==> config.mk <==
export PLATFORM = asap7
export DESIGN_NAME = call_ret_seq
export DESIGN_NICKNAME = d
export VERILOG_FILES = /design/src/rtl/call_ret_pkg.sv /design/src/rtl/stack_occ_counter.sv /design/src/rtl/call_ret_seq.sv
export SDC_FILE = /design/constraint.sdc
export NUM_CORES = 1
export LEC_CHECK = 0
export BUFFER_PORTS_ARGS = -buffer_cell BUFx2_ASAP7_75t_R
export CAP_MARGIN = 25
export CORE_MARGIN = 1
export CORE_UTILIZATION = 40
export CORNER = TC
export DETAILED_ROUTE_END_ITERATION = 6
export PLACE_DENSITY = 0.72
export REMOVE_ABC_BUFFERS = 1
export SLEW_MARGIN = 25
export SYNTH_ARGS = -nofsm -noshare
export SYNTH_HDL_FRONTEND = slang
export SYNTH_SLANG_ARGS = --single-unit
==> constraint.sdc <==
# times in ps, capacitances in fF
create_clock -name clk -period 729 [get_ports clk]
set_clock_uncertainty 10 [all_clocks]
set_input_delay 36.45 -clock clk [delete_from_list [all_inputs] [get_ports clk]]
set_output_delay 36.45 -clock clk [all_outputs]
set_load 0.5 [all_outputs]
==> src/rtl/call_ret_pkg.sv <==
`default_nettype none
// ============================================================================
// Module      : call_ret_pkg
// Description : Shared states and constants for the CALL/RET sequencer.
// Revision    : 1.0 - initial release
// ============================================================================
package call_ret_pkg;

    localparam int DEF_ADDR_W = 32;
    localparam int DEF_DEPTH  = 255;
    localparam int RET_INC    = 4;

    typedef enum logic [2:0] {
        ST_IDLE     = 3'd0,
        ST_PUSH     = 3'd1,
        ST_POP      = 3'd2,
        ST_POP_WAIT = 3'd3,
        ST_LOAD     = 3'd4,
        ST_ERR      = 3'd5
    } state_t;

endpackage
`default_nettype wire

==> src/rtl/stack_occ_counter.sv <==
`default_nettype none
// ============================================================================
// Module      : stack_occ_counter
// Description : Saturating occupancy counter for the return-address stack.
// Revision    : 1.0 - initial release
// ============================================================================
module stack_occ_counter
    import call_ret_pkg::*;
#(
    parameter int DEPTH = DEF_DEPTH,
    parameter int CNT_W = $clog2(DEPTH + 1)
) (
    input  logic             clk,
    input  logic             rst,
    input  logic             inc,
    input  logic             dec,
    output logic [CNT_W-1:0] count,
    output logic             full,
    output logic             empty
);

    localparam logic [CNT_W-1:0] c_max = CNT_W'(DEPTH);

    logic [CNT_W-1:0] r_count;
    logic             w_full;
    logic             w_empty;

    assign w_full  = (r_count == c_max);
    assign w_empty = (r_count == '0);

    // Saturates at both ends so the count can never wrap.
    always_ff @(posedge clk or negedge rst) begin
        if (!rst) begin
            r_count <= '0;
        end else if (inc && !dec && !w_full) begin
            r_count <= r_count + 1'b1;
        end else if (dec && !inc && !w_empty) begin
            r_count <= r_count - 1'b1;
        end
    end

    assign count = r_count;
    assign full  = w_full;
    assign empty = w_empty;

endmodule
`default_nettype wire

==> src/rtl/call_ret_seq.sv <==
`default_nettype none
// ============================================================================
// Module      : call_ret_seq
// Description : CALL/RET sequencer driving an external return-address stack.
// Revision    : 1.0 - initial release
// ============================================================================
module call_ret_seq
    import call_ret_pkg::*;
#(
    parameter int ADDR_W = DEF_ADDR_W,
    parameter int DEPTH  = DEF_DEPTH
) (
    input  logic              clk,
    input  logic              rst,
    input  logic              call_req,
    input  logic              ret_req,
    input  logic [ADDR_W-1:0] pc_in,
    input  logic [ADDR_W-1:0] target_addr,
    output logic              busy,
    output logic              done,
    output logic              pc_load,
    output logic [ADDR_W-1:0] pc_out,
    output logic              err_overflow,
    output logic              err_underflow,
    output logic              stk_enable,
    output logic              stk_push,
    output logic              stk_pop,
    output logic [ADDR_W-1:0] stk_wdata,
    input  logic [ADDR_W-1:0] stk_rdata,
    input  logic              stk_empty
);

    localparam int               c_cnt_w    = $clog2(DEPTH + 1);
    localparam logic [c_cnt_w-1:0] c_occ_full = c_cnt_w'(DEPTH);

    state_t              r_state;
    logic                r_busy;
    logic                r_done;
    logic                r_pc_load;
    logic [ADDR_W-1:0]   r_pc_out;
    logic                r_err_ovf;
    logic                r_err_unf;
    logic                r_stk_en;
    logic                r_stk_push;
    logic                r_stk_pop;
    logic [ADDR_W-1:0]   r_ret_addr;
    logic [ADDR_W-1:0]   r_target;

    logic [c_cnt_w-1:0]  w_occ;
    logic                w_full;
    logic                w_empty;
    logic                w_inc;
    logic                w_dec;

    assign w_inc = (r_state == ST_PUSH) && !w_full;
    assign w_dec = (r_state == ST_POP)  && !w_empty;

    stack_occ_counter #(
        .DEPTH (DEPTH),
        .CNT_W (c_cnt_w)
    ) u_occ (
        .clk   (clk),
        .rst   (rst),
        .inc   (w_inc),
        .dec   (w_dec),
        .count (w_occ),
        .full  (w_full),
        .empty (w_empty)
    );

    // All outputs are registered alongside the state, so each output pulse
    // lines up with the state it belongs to.
    always_ff @(posedge clk or negedge rst) begin
        if (!rst) begin
            r_state    <= ST_IDLE;
            r_busy     <= 1'b0;
            r_done     <= 1'b0;
            r_pc_load  <= 1'b0;
            r_pc_out   <= '0;
            r_err_ovf  <= 1'b0;
            r_err_unf  <= 1'b0;
            r_stk_en   <= 1'b0;
            r_stk_push <= 1'b0;
            r_stk_pop  <= 1'b0;
            r_ret_addr <= '0;
            r_target   <= '0;
        end else begin
            r_done     <= 1'b0;
            r_pc_load  <= 1'b0;
            r_err_ovf  <= 1'b0;
            r_err_unf  <= 1'b0;
            r_stk_en   <= 1'b0;
            r_stk_push <= 1'b0;
            r_stk_pop  <= 1'b0;
            case (r_state)
                ST_IDLE: begin
                    if (call_req) begin
                        r_ret_addr <= pc_in + ADDR_W'(RET_INC);
                        r_target   <= target_addr;
                        r_busy     <= 1'b1;
                        if (w_occ == c_occ_full) begin
                            r_state   <= ST_ERR;
                            r_err_ovf <= 1'b1;
                        end else begin
                            r_state    <= ST_PUSH;
                            r_stk_en   <= 1'b1;
                            r_stk_push <= 1'b1;
                        end
                    end else if (ret_req) begin
                        r_busy <= 1'b1;
                        if (w_occ == '0 || stk_empty) begin
                            r_state   <= ST_ERR;
                            r_err_unf <= 1'b1;
                        end else begin
                            r_state   <= ST_POP;
                            r_stk_en  <= 1'b1;
                            r_stk_pop <= 1'b1;
                        end
                    end
                end
                ST_PUSH: begin
                    r_state   <= ST_LOAD;
                    r_pc_out  <= r_target;
                    r_done    <= 1'b1;
                    r_pc_load <= 1'b1;
                end
                ST_POP: begin
                    r_state <= ST_POP_WAIT;
                end
                ST_POP_WAIT: begin
                    r_state   <= ST_LOAD;
                    r_pc_out  <= stk_rdata;
                    r_done    <= 1'b1;
                    r_pc_load <= 1'b1;
                end
                ST_LOAD, ST_ERR: begin
                    r_state <= ST_IDLE;
                    r_busy  <= 1'b0;
                end
                default: begin
                    r_state <= ST_IDLE;
                    r_busy  <= 1'b0;
                end
            endcase
        end
    end

    assign busy          = r_busy;
    assign done          = r_done;
    assign pc_load       = r_pc_load;
    assign pc_out        = r_pc_out;
    assign err_overflow  = r_err_ovf;
    assign err_underflow = r_err_unf;
    assign stk_enable    = r_stk_en;
    assign stk_push      = r_stk_push;
    assign stk_pop       = r_stk_pop;
    assign stk_wdata     = r_ret_addr;

endmodule
`default_nettype wire

==> impl_metrics.json, run 1 <==
{
  "vias": 7328,
  "cts_sinks": 114,
  "wl_per_cell_um": 1.69,
  "grt_max_degree": 74,
  "place_congestion": 0.578,
  "track_usage": 0.0875,
  "synth_common_cells": "114 x DFFASRHQNx1, 89 x AO21x1, 84 x INVx1",
  "grt_pass1_vias": 7032,
  "ant_nets": 0,
  "critPathArrivalTime_ps": 504,
  "path_clk_slew_ps": 15,
  "ff_latch_area_um2": 43.2,
  "tightestPinTransition_ps": 213,
  "synthCells": 624,
  "yosys_warnings": 1,
  "hold_path.class": "input port to flip-flop",
  "clk_latency_ps": 82,
  "max_stage_delay_ps": 88,
  "grt_pass1_wl_um": 3280,
  "rows": 54,
  "ctsLongestPathBuffers": 2,
  "cts_buffers": 17,
  "clockRootBuffer": "BUFx4",
  "powerDensity_nw_per_um2": 8750,
  "start_util": 0.410,
  "async_reset_ff_frac": 1.00,
  "die_width_um": 16.9,
  "nets": 1179,
  "dr.pass1.iters": 4,
  "crit_top_cell": "AO32x1",
  "rsz0062_at_grt": "false",
  "fin_ws_ps": 277,
  "syn_area_per_cell_um2": 0.142,
  "cp_top_family": "simple AND/OR/NAND/NOR gates",
  "maxSlewHeadroom": 0.334,
  "required_ps": 781,
  "synth_top_area_frac": 0.489,
  "multi_input_comb_area_um2": 38.8,
  "netlist_area_um2": 88.5,
  "crit_buf_inv": 1,
  "htreeDepth": 4,
  "fmax_ghz": 2.21,
  "area_growth_pct": 42.0,
  "post-route-period-util": 0.620,
  "hold_viol": 0,
  "slew_viol_final": 0,
  "setup.worst_path.end_class": "flip-flop",
  "dp_hpwl_um": 1340,
  "fillCellCount": 1103,
  "cts_tree": "done",
  "dieHeight_um": 16.9,
  "finalCriticalPeriod_ps": 452,
  "ys_ff_latch": 114,
  "core_area_um2": 216,
  "avgViaCountPerCell": 6.12,
  "p_leak_nw": 88.3,
  "setup_viol": 0,
  "peakVddDrop_v": 0.00236,
  "dp_slack_ps": 254,
  "drcViolationCount": 0,
  "die_area_um2": 285,
  "crit_slowest_cell": "DFFASRHQNx1",
  "cts_resized": 0,
  "status": "finished, final reports clean",
  "max_cap_viol_count": 0,
  "yosysTopAreaCell": "DFFASRHQNx1",
  "port_buffers": 172,
  "yosysSeqAreaShare": 0.489,
  "critPathMaxFanout": 9,
  "drive_above_1_share": 0.468,
  "wl_um": 2020,
  "synth_most_common_cell": "DFFASRHQNx1",
  "tns_ps": 0,
  "crit_type": "flip-flop to flip-flop",
  "synth_cell_types": 32,
  "path_cells": "OR3x1 -> OR4x1 -> AND2x2 -> INVx2 -> FAx1 -> AO32x1 -> AO32x1 -> NAND2x1 -> OA21x2 -> XOR2x2",
  "globalRouteOverflowTotal": 0,
  "antenna_cells": 0,
  "ys_top_cells_by_area": "DFFASRHQNx1 49%, AO21x1 8.8%, OA21x2 8.0%",
  "ys.flop_type": "DFFASRHQNx1",
  "start_kind": "flip-flop",
  "initialDrtViolationCount": 163,
  "ios": 173
}
[registers in the layout, indices dropped and copies added, names as in the netlist]
register / count
err_underflow: 1
pc_out: 32
u_occ.count: 8
r_state: 3
stk_push: 1
err_overflow: 1
busy: 1
stk_wdata: 32
r_target: 32
stk_pop: 1
stk_enable: 1
pc_load: 1
[where the power goes]
group,switching [mW],leakage (nW),internal (mW)
logic,0.239,60.9,0.289
registers,0.0492,20.5,0.321
clock network,0.0898,6.86,0.111
[layout make-up]
type	instances	area share
flip-flops and latches	114	0.344
multi-input cells	388	0.309
repair buffers	357	0.212
tie cells	114	0.0397
inverters	85	0.0297
clock buffers	18	0.0284
well taps	108	0.0251
clock inverters	14	0.0118
[worst register-to-register path, stage by stage (launching register included)]
cell and delay, ps:
DFFASRHQNx1 88, OR3x1 41, OR4x1 53, AND2x2 33, INVx2 17, FAx1 46, AO32x1 48, AO32x1 35
NAND2x1 13, OA21x2 25, XOR2x2 22
[per-stage QoR]
stage | power (mW) | util | hold WS, ps | std cells | cell area, um^2
after floorplan | 0.732 | - | 5.29 | 701 | 90.7
after global placement | 0.846 | 0.496 | 48.4 | 986 | 107
after detailed placement | 0.851 | 0.496 | 49.3 | 986 | 107
after CTS | 1.10 | 0.578 | 0.0578 | 1193 | 125
after global routing | 1.14 | 0.582 | 0.716 | 1198 | 126
final | 1.10 | 0.582 | 5.53 | 1198 | 126
[logic make-up (layout without fill, tap and decap cells)]
kind of cell | after synthesis | count (layout) | share of synthesized area
adders and majority gates | 1 | 1 | 0.00231
buffers and inverters | 121 | 474 | 0.0722
DFF | 114 | 114 | 0.489
and+or+nand+nor | 181 | 181 | 0.191
AOI/OAI and AO/OA | 179 | 179 | 0.196
xor gates and xnor gates | 27 | 27 | 0.0493
other | 1 | 114 | 0.000494
[worst paths after layout]
kind	start	endpoint	slack, ps	cells past startpoint
max	u_occ.count[2]$_DFFE_PN0P_	u_occ.count[4]$_DFFE_PN0P_	277	10
min	pc_in[7]	stk_wdata[7]$_DFFE_PN0P_	6	5
max reg2reg	u_occ.count[2]$_DFFE_PN0P_	u_occ.count[4]$_DFFE_PN0P_	277	10
min reg2reg	stk_wdata[8]$_DFFE_PN0P_	stk_wdata[8]$_DFFE_PN0P_	50	1
max in group asynchronous	rst	stk_wdata[5]$_DFFE_PN0P_	636	4
min in group asynchronous	rst	pc_out[17]$_DFFE_PN0P_	12	4
[per-layer routing]
metal  track usage  wire length [um]
M2           0.202               756
M3           0.168               948
M4          0.0377               255
M5          0.0235                63
M6               0                 0
M7               0                 0
[cells in the final DEF, fill, tap and decap left out, types with 4 or more instances in the layout]
master / count
OA21x2: 69
AOI21x1: 7
DFFASRHQNx1: 114
OAI21x1: 6
OR4x1: 4
AND2x2: 9
OR2x2: 5
OR3x1: 4
TIEHIx1: 114
BUFx10: 17
BUFx3: 6
NAND2x1: 45
INVx1: 84
AND3x1: 20
XOR2x2: 17
AND4x2: 5
NOR2x1: 71
BUFx2: 348
INVx4: 5
XNOR2x2: 8
INVx3: 4
AO21x1: 89
AND4x1: 9
[what timing repair did]
action,in CTS,in global routing
setup buffers,0,0
hold buffers,175,3
hold endpoints to repair,159,8
setup endpoints to repair,0,0
Power figures use the tool's default switching activity.
==> run 2, diff against run 1 <==
- clock period: 729 -> 425 ps (I/O delays scaled with it)
==> impl_metrics.json, run 2 (synthesis results as in run 1) <==
{
  "crit_top_cell": "BUFx6f",
  "post-route-period-util": 0.983,
  "p_leak_nw": 96.9,
  "ctsLongestPathBuffers": 2,
  "m2_length_um": 775,
  "m4_wirelength_um": 290,
  "status": "finished, final reports clean",
  "start_util": 0.410,
  "layout_common_cells": "450 x BUFx2, 114 x DFFASRHQNx1, 114 x TIEHIx1",
  "finalCriticalPeriod_ps": 418,
  "fin_hold_ws_ps": 2.18,
  "rows": 54,
  "antenna_cells": 0,
  "clockRootBuffer": "BUFx4",
  "post_dp_cell_area_um2": 108,
  "final_core_utilization": 0.620,
  "peakVddDrop_v": 0.00395,
  "globalRouteOverflowTotal": 0,
  "cts_tree": "done",
  "critPathMaxFanout": 73,
  "port_buffers": 172,
  "cts_hold_buf": 207,
  "core_area_um2": 216,
  "setup.worst_path.end_class": "flip-flop",
  "grt_pass1_wl_um": 3360,
  "htreeDepth": 4,
  "ios": 173,
  "start_kind": "flip-flop",
  "tightestPinTransition_ps": 185,
  "fmax_ghz": 2.39,
  "vias": 7850,
  "total_power_mw": 1.93,
  "slew_viol_final": 0,
  "path_clk_slew_ps": 14,
  "cts_sinks": 114,
  "initialDrtViolationCount": 161,
  "layout.cells.non_filler": 1306,
  "required_ps": 472,
  "final_common_cell": "BUFx2",
  "drive_above_1_share": 0.516,
  "crit_type": "flip-flop to flip-flop",
  "die_width_um": 16.9,
  "nets": 1287,
  "wl_per_cell_um": 1.69,
  "setup_viol": 0,
  "grt_max_degree": 84,
  "track_usage": 0.0890,
  "area_growth_pct": 51.3,
  "dieHeight_um": 16.9,
  "avgViaCountPerCell": 6.01,
  "grt_pass1_vias": 7109,
  "finalInstanceArea_um2": 134,
  "max_cap_viol_count": 0,
  "crit_slowest_cell": "DFFASRHQNx1",
  "die_area_um2": 285,
  "dr.pass1.iters": 3,
  "place_congestion": 0.537,
  "rsz0062_at_grt": "false",
  "fillCellCount": 1027,
  "maxSlewHeadroom": 0.422,
  "hold_path.class": "input port to flip-flop",
  "wl_m3_um": 1080,
  "place_inst": 994,
  "cts_setup_buffers": 0,
  "drcViolationCount": 0,
  "clk_latency_ps": 82,
  "ant_nets": 0,
  "path_cells": "BUFx6f -> AND3x1 -> AND2x2 -> BUFx6f -> BUFx24 -> OA21x2 -> BUFx2 -> AOI21x1",
  "critPathArrivalTime_ps": 465,
  "dp_hpwl_um": 1330,
  "max_stage_delay_ps": 63,
  "wl_um": 2200,
  "hold_viol": 0,
  "powerDensity_nw_per_um2": 14500,
  "cts_buffers": 17
}
run 2: cell type report:
type | count | area, um^2 | area share
clock inverters | 10 | 0.889 | 0.00664
inverters | 85 | 3.73 | 0.0279
flip-flops and latches | 114 | 43.2 | 0.323
repair buffers | 465 | 34.9 | 0.260
tie cells | 114 | 4.99 | 0.0373
well taps | 108 | 3.15 | 0.0235
multi-input cells | 388 | 38.8 | 0.290
clock buffers | 22 | 4.20 | 0.0314
run 2: worst paths after layout:
check,startpoint,endpoint,slack (ps),cells past startpoint
worst max-delay path,r_state[1]$_DFFE_PN0P_,stk_wdata[8]$_DFFE_PN0P_,7,8
worst max register to register,r_state[1]$_DFFE_PN0P_,stk_wdata[8]$_DFFE_PN0P_,7,8
min in group asynchronous,rst,r_target[17]$_DFFE_PN0P_,12,6
max in group asynchronous,rst,stk_wdata[10]$_DFFE_PN0P_,329,7
worst min register to register,stk_wdata[8]$_DFFE_PN0P_,stk_wdata[8]$_DFFE_PN0P_,49,1
worst min-delay path,target_addr[31],r_target[31]$_DFFE_PN0P_,2,5
run 2: critical path: cells and delay by family, from the launching register on:
family,cells,cell delay [ps]
flops,1,63
buf+inv,4,136
simple gates,2,71
compound gates,2,52
run 2: power by group:
group          switching (mW)  internal (mW)
combinational           0.435          0.523
sequential             0.0708          0.550
clock                   0.143          0.213
total                   0.649           1.29
run 2: per-stage QoR:
step | setup TNS [ps] | setup slack, ps
after floorplan | -14449 | -249
after global placement | 0 | 20.7
after detailed placement | 0 | 16.9
after CTS | 0 | 15.8
after global routing | 0 | 2.58
final | 0 | 7.27
run 2: routing by layer:
layer  part of all wire  up-vias  global-route usage
M7                    0        -                   0
M6                    0        0                   0
M5                0.028        0              0.0192
M4                 0.13       83              0.0410
M3                 0.49      578               0.172
M2                 0.35     4148               0.206
M1                    -     3041                   -
==> run 3, diff against run 2 <==
- SYNTH_HIERARCHICAL: not set -> 1
- SYNTH_MINIMUM_KEEP_SIZE: not set -> 0
==> impl_metrics.json, run 3 <==
{
  "place_congestion": 0.535,
  "rows": 56,
  "synth_common_cells": "114 x DFFASRHQNx1, 96 x INVx1, 76 x AO21x1",
  "avgViaCountPerCell": 6.13,
  "final_common_cell": "BUFx2",
  "total_power_mw": 1.97,
  "powerDensity_nw_per_um2": 14100,
  "ctsLongestPathBuffers": 2,
  "yosys_warnings": 33,
  "synthCells": 659,
  "ys_ff_latch": 114,
  "ys.flop_type": "DFFASRHQNx1",
  "grt_pass1_wl_um": 3490,
  "layout_common_cells": "463 x BUFx2, 114 x DFFASRHQNx1, 114 x TIEHIx1",
  "clockRootBuffer": "BUFx4",
  "initialDrtViolationCount": 135,
  "grt_pass1_vias": 7560,
  "core_area_um2": 230,
  "p_leak_nw": 102,
  "fmax_ghz": 2.48,
  "synth_cell_types": 35,
  "peakVddDrop_v": 0.00496,
  "netlist_area_um2": 93.2,
  "ys_top_cells_by_area": "DFFASRHQNx1 46%, AO21x1 7.1%, NOR2x1 6.9%",
  "max_cap_viol_count": 0,
  "fillCellCount": 1110,
  "setup.worst_path.end_class": "flip-flop",
  "tightestPinTransition_ps": 224,
  "yosysSeqAreaShare": 0.464,
  "ant_nets": 0,
  "dr.pass1.iters": 3,
  "syn_area_per_cell_um2": 0.141,
  "drcViolationCount": 0,
  "intPower_mw": 1.32,
  "grt_max_degree": 67,
  "dp_hpwl_um": 1430,
  "nets": 1337,
  "synth_most_common_cell": "DFFASRHQNx1",
  "hold_path.class": "input port to flip-flop",
  "finalCriticalPeriod_ps": 403,
  "rsz0062_at_grt": "false",
  "ios": 173,
  "place_inst": 1035,
  "antenna_cells": 0,
  "crit_type": "flip-flop to flip-flop",
  "critPathArrivalTime_ps": 454,
  "clkPwrFrac": 0.185,
  "cts_sinks": 114,
  "critPathMaxFanout": 5,
  "switching_share": 0.331,
  "port_buffers": 172,
  "dp_slack_ps": 26.3,
  "start_util": 0.405,
  "area_growth_pct": 50.1,
  "wl_um": 2280,
  "synth_top_area_frac": 0.464,
  "setup_viol": 0,
  "async_reset_ff_frac": 1.00,
  "track_usage": 0.0878,
  "clk_latency_ps": 82,
  "die_area_um2": 298,
  "post-route-period-util": 0.947,
  "slew_viol_final": 0,
  "status": "finished, final reports clean",
  "cts_buffers": 17,
  "drive_above_1_share": 0.503,
  "path_clk_slew_ps": 14,
  "switchingPower_mw": 0.654,
  "wl_per_cell_um": 1.68,
  "vias": 8337,
  "pwr-share-seq": 0.319,
  "yosysTopAreaCell": "DFFASRHQNx1",
  "globalRouteOverflowTotal": 0,
  "hold_viol": 0,
  "cts_tree": "done",
  "htreeDepth": 4,
  "layout.cells.non_filler": 1360,
  "required_ps": 477,
  "start_kind": "flip-flop",
  "dieHeight_um": 17.3,
  "die_width_um": 17.3,
  "maxSlewHeadroom": 0.300,
  "p_comb_frac": 0.497,
  "fin_ws_ps": 22.4
}
-- run 3: changes by cell type in the layout (fill, tap and decap cells not counted), moves of 9 or more --
cell | previous run | this run
AND4x1 | 9 | 23
AO21x1 | 89 | 76
AOI211x1 | 0 | 13
BUFx2 | 450 | 463
INVx1 | 84 | 96
OA21x2 | 69 | 51
OR2x2 | 5 | 14
XOR2x2 | 17 | 5
-- run 3: worst paths after layout --
path                                       startpoint                         end  slack (ps)  depth (start not counted)
max                        u_occ/count[2]$_DFFE_PN0P_  u_occ/count[6]$_DFFE_PN0P_          22                         12
min                                          pc_in[9]    stk_wdata[9]$_DFFE_PN0P_           4                          5
max reg2reg                u_occ/count[2]$_DFFE_PN0P_  u_occ/count[6]$_DFFE_PN0P_          22                         12
min reg2reg                  stk_wdata[1]$_DFFE_PN0P_    stk_wdata[1]$_DFFE_PN0P_          60                          2
max in group asynchronous                         rst   stk_wdata[24]$_DFFE_PN0P_         280                          8
min in group asynchronous                         rst      pc_out[21]$_DFFE_PN0P_          13                          6
-- run 3: layout make-up --
| class | count | area [um^2] | area share |
|---|---|---|---|
| tie cells | 114 | 4.99 | 0.0356 |
| flip-flops and latches | 114 | 43.2 | 0.309 |
| repair buffers | 483 | 36.7 | 0.262 |
| clock inverters | 6 | 0.496 | 0.00354 |
| multi-input cells | 409 | 42.3 | 0.303 |
| inverters | 96 | 4.20 | 0.0300 |
| well taps | 112 | 3.27 | 0.0233 |
| clock buffers | 26 | 4.72 | 0.0338 |
-- run 3: power groups by stage --
stage / sequential (mW) / clock [mW] / combinational [mW]
3_3_place_gp: 0.631 / 0 / 0.839
4_1_cts: 0.629 / 0.369 / 0.953
3_5_place_dp: 0.634 / 0 / 0.846
5_1_grt: 0.637 / 0.380 / 1.03
6_report: 0.629 / 0.365 / 0.980
2_1_floorplan: 0.650 / 0 / 0.604
-- run 3: kinds of logic after synthesis --
| group | Yosys count | share of synthesized area |
|---|---|---|
| other | 2 | 0.000939 |
| adder cells (fa/ha/maj) | 1 | 0.00219 |
| AO/OA/AOI/OAI | 165 | 0.194 |
| flip-flops | 114 | 0.464 |
| buffers and inverters | 134 | 0.0813 |
| AND/OR/NAND/NOR | 229 | 0.234 |
| XOR/XNOR | 14 | 0.0246 |
-- run 3: timing repair --
| item | 4_1_cts | 5_1_grt |
|---|---|---|
| gates resized for setup | 0 | 0 |
| setup buffers | 0 | 0 |
| hold endpoints to repair | 156 | 59 |
| hold buffers | 214 | 75 |
-- run 3: per-layer routing --
metal	vias up	wire (um)	global-route usage
M6	0	0	0
M1	3228	-	-
M2	4466	844	0.205
M4	76	275	0.0365
M5	2	61	0.0198
M3	565	1100	0.170
M7	-	0	0
-- run 3: stage by stage --
step                instance area (um^2)  hold WS [ps]  setup TNS [ps]  utilization
global placement                     112          36.0               0        0.488
floorplan                           94.7         -9.91          -13261            -
detailed placement                   112          36.1               0        0.488
CTS                                  133         -25.8               0        0.579
global route                         140       -0.0428               0        0.608
finish                               140          3.74               0        0.608
-- run 3: critical path, stage by stage, from the launching register on --
cell,delay [ps]
DFFASRHQNx1,75
AND4x1,28
AND2x2,22
OR3x1,28
INVx1,9
INVx1,9
OA211x2,40
INVx1,15
FAx1,30
INVx1,26
AND5x1,43
OA21x2,25
XNOR2x1,21
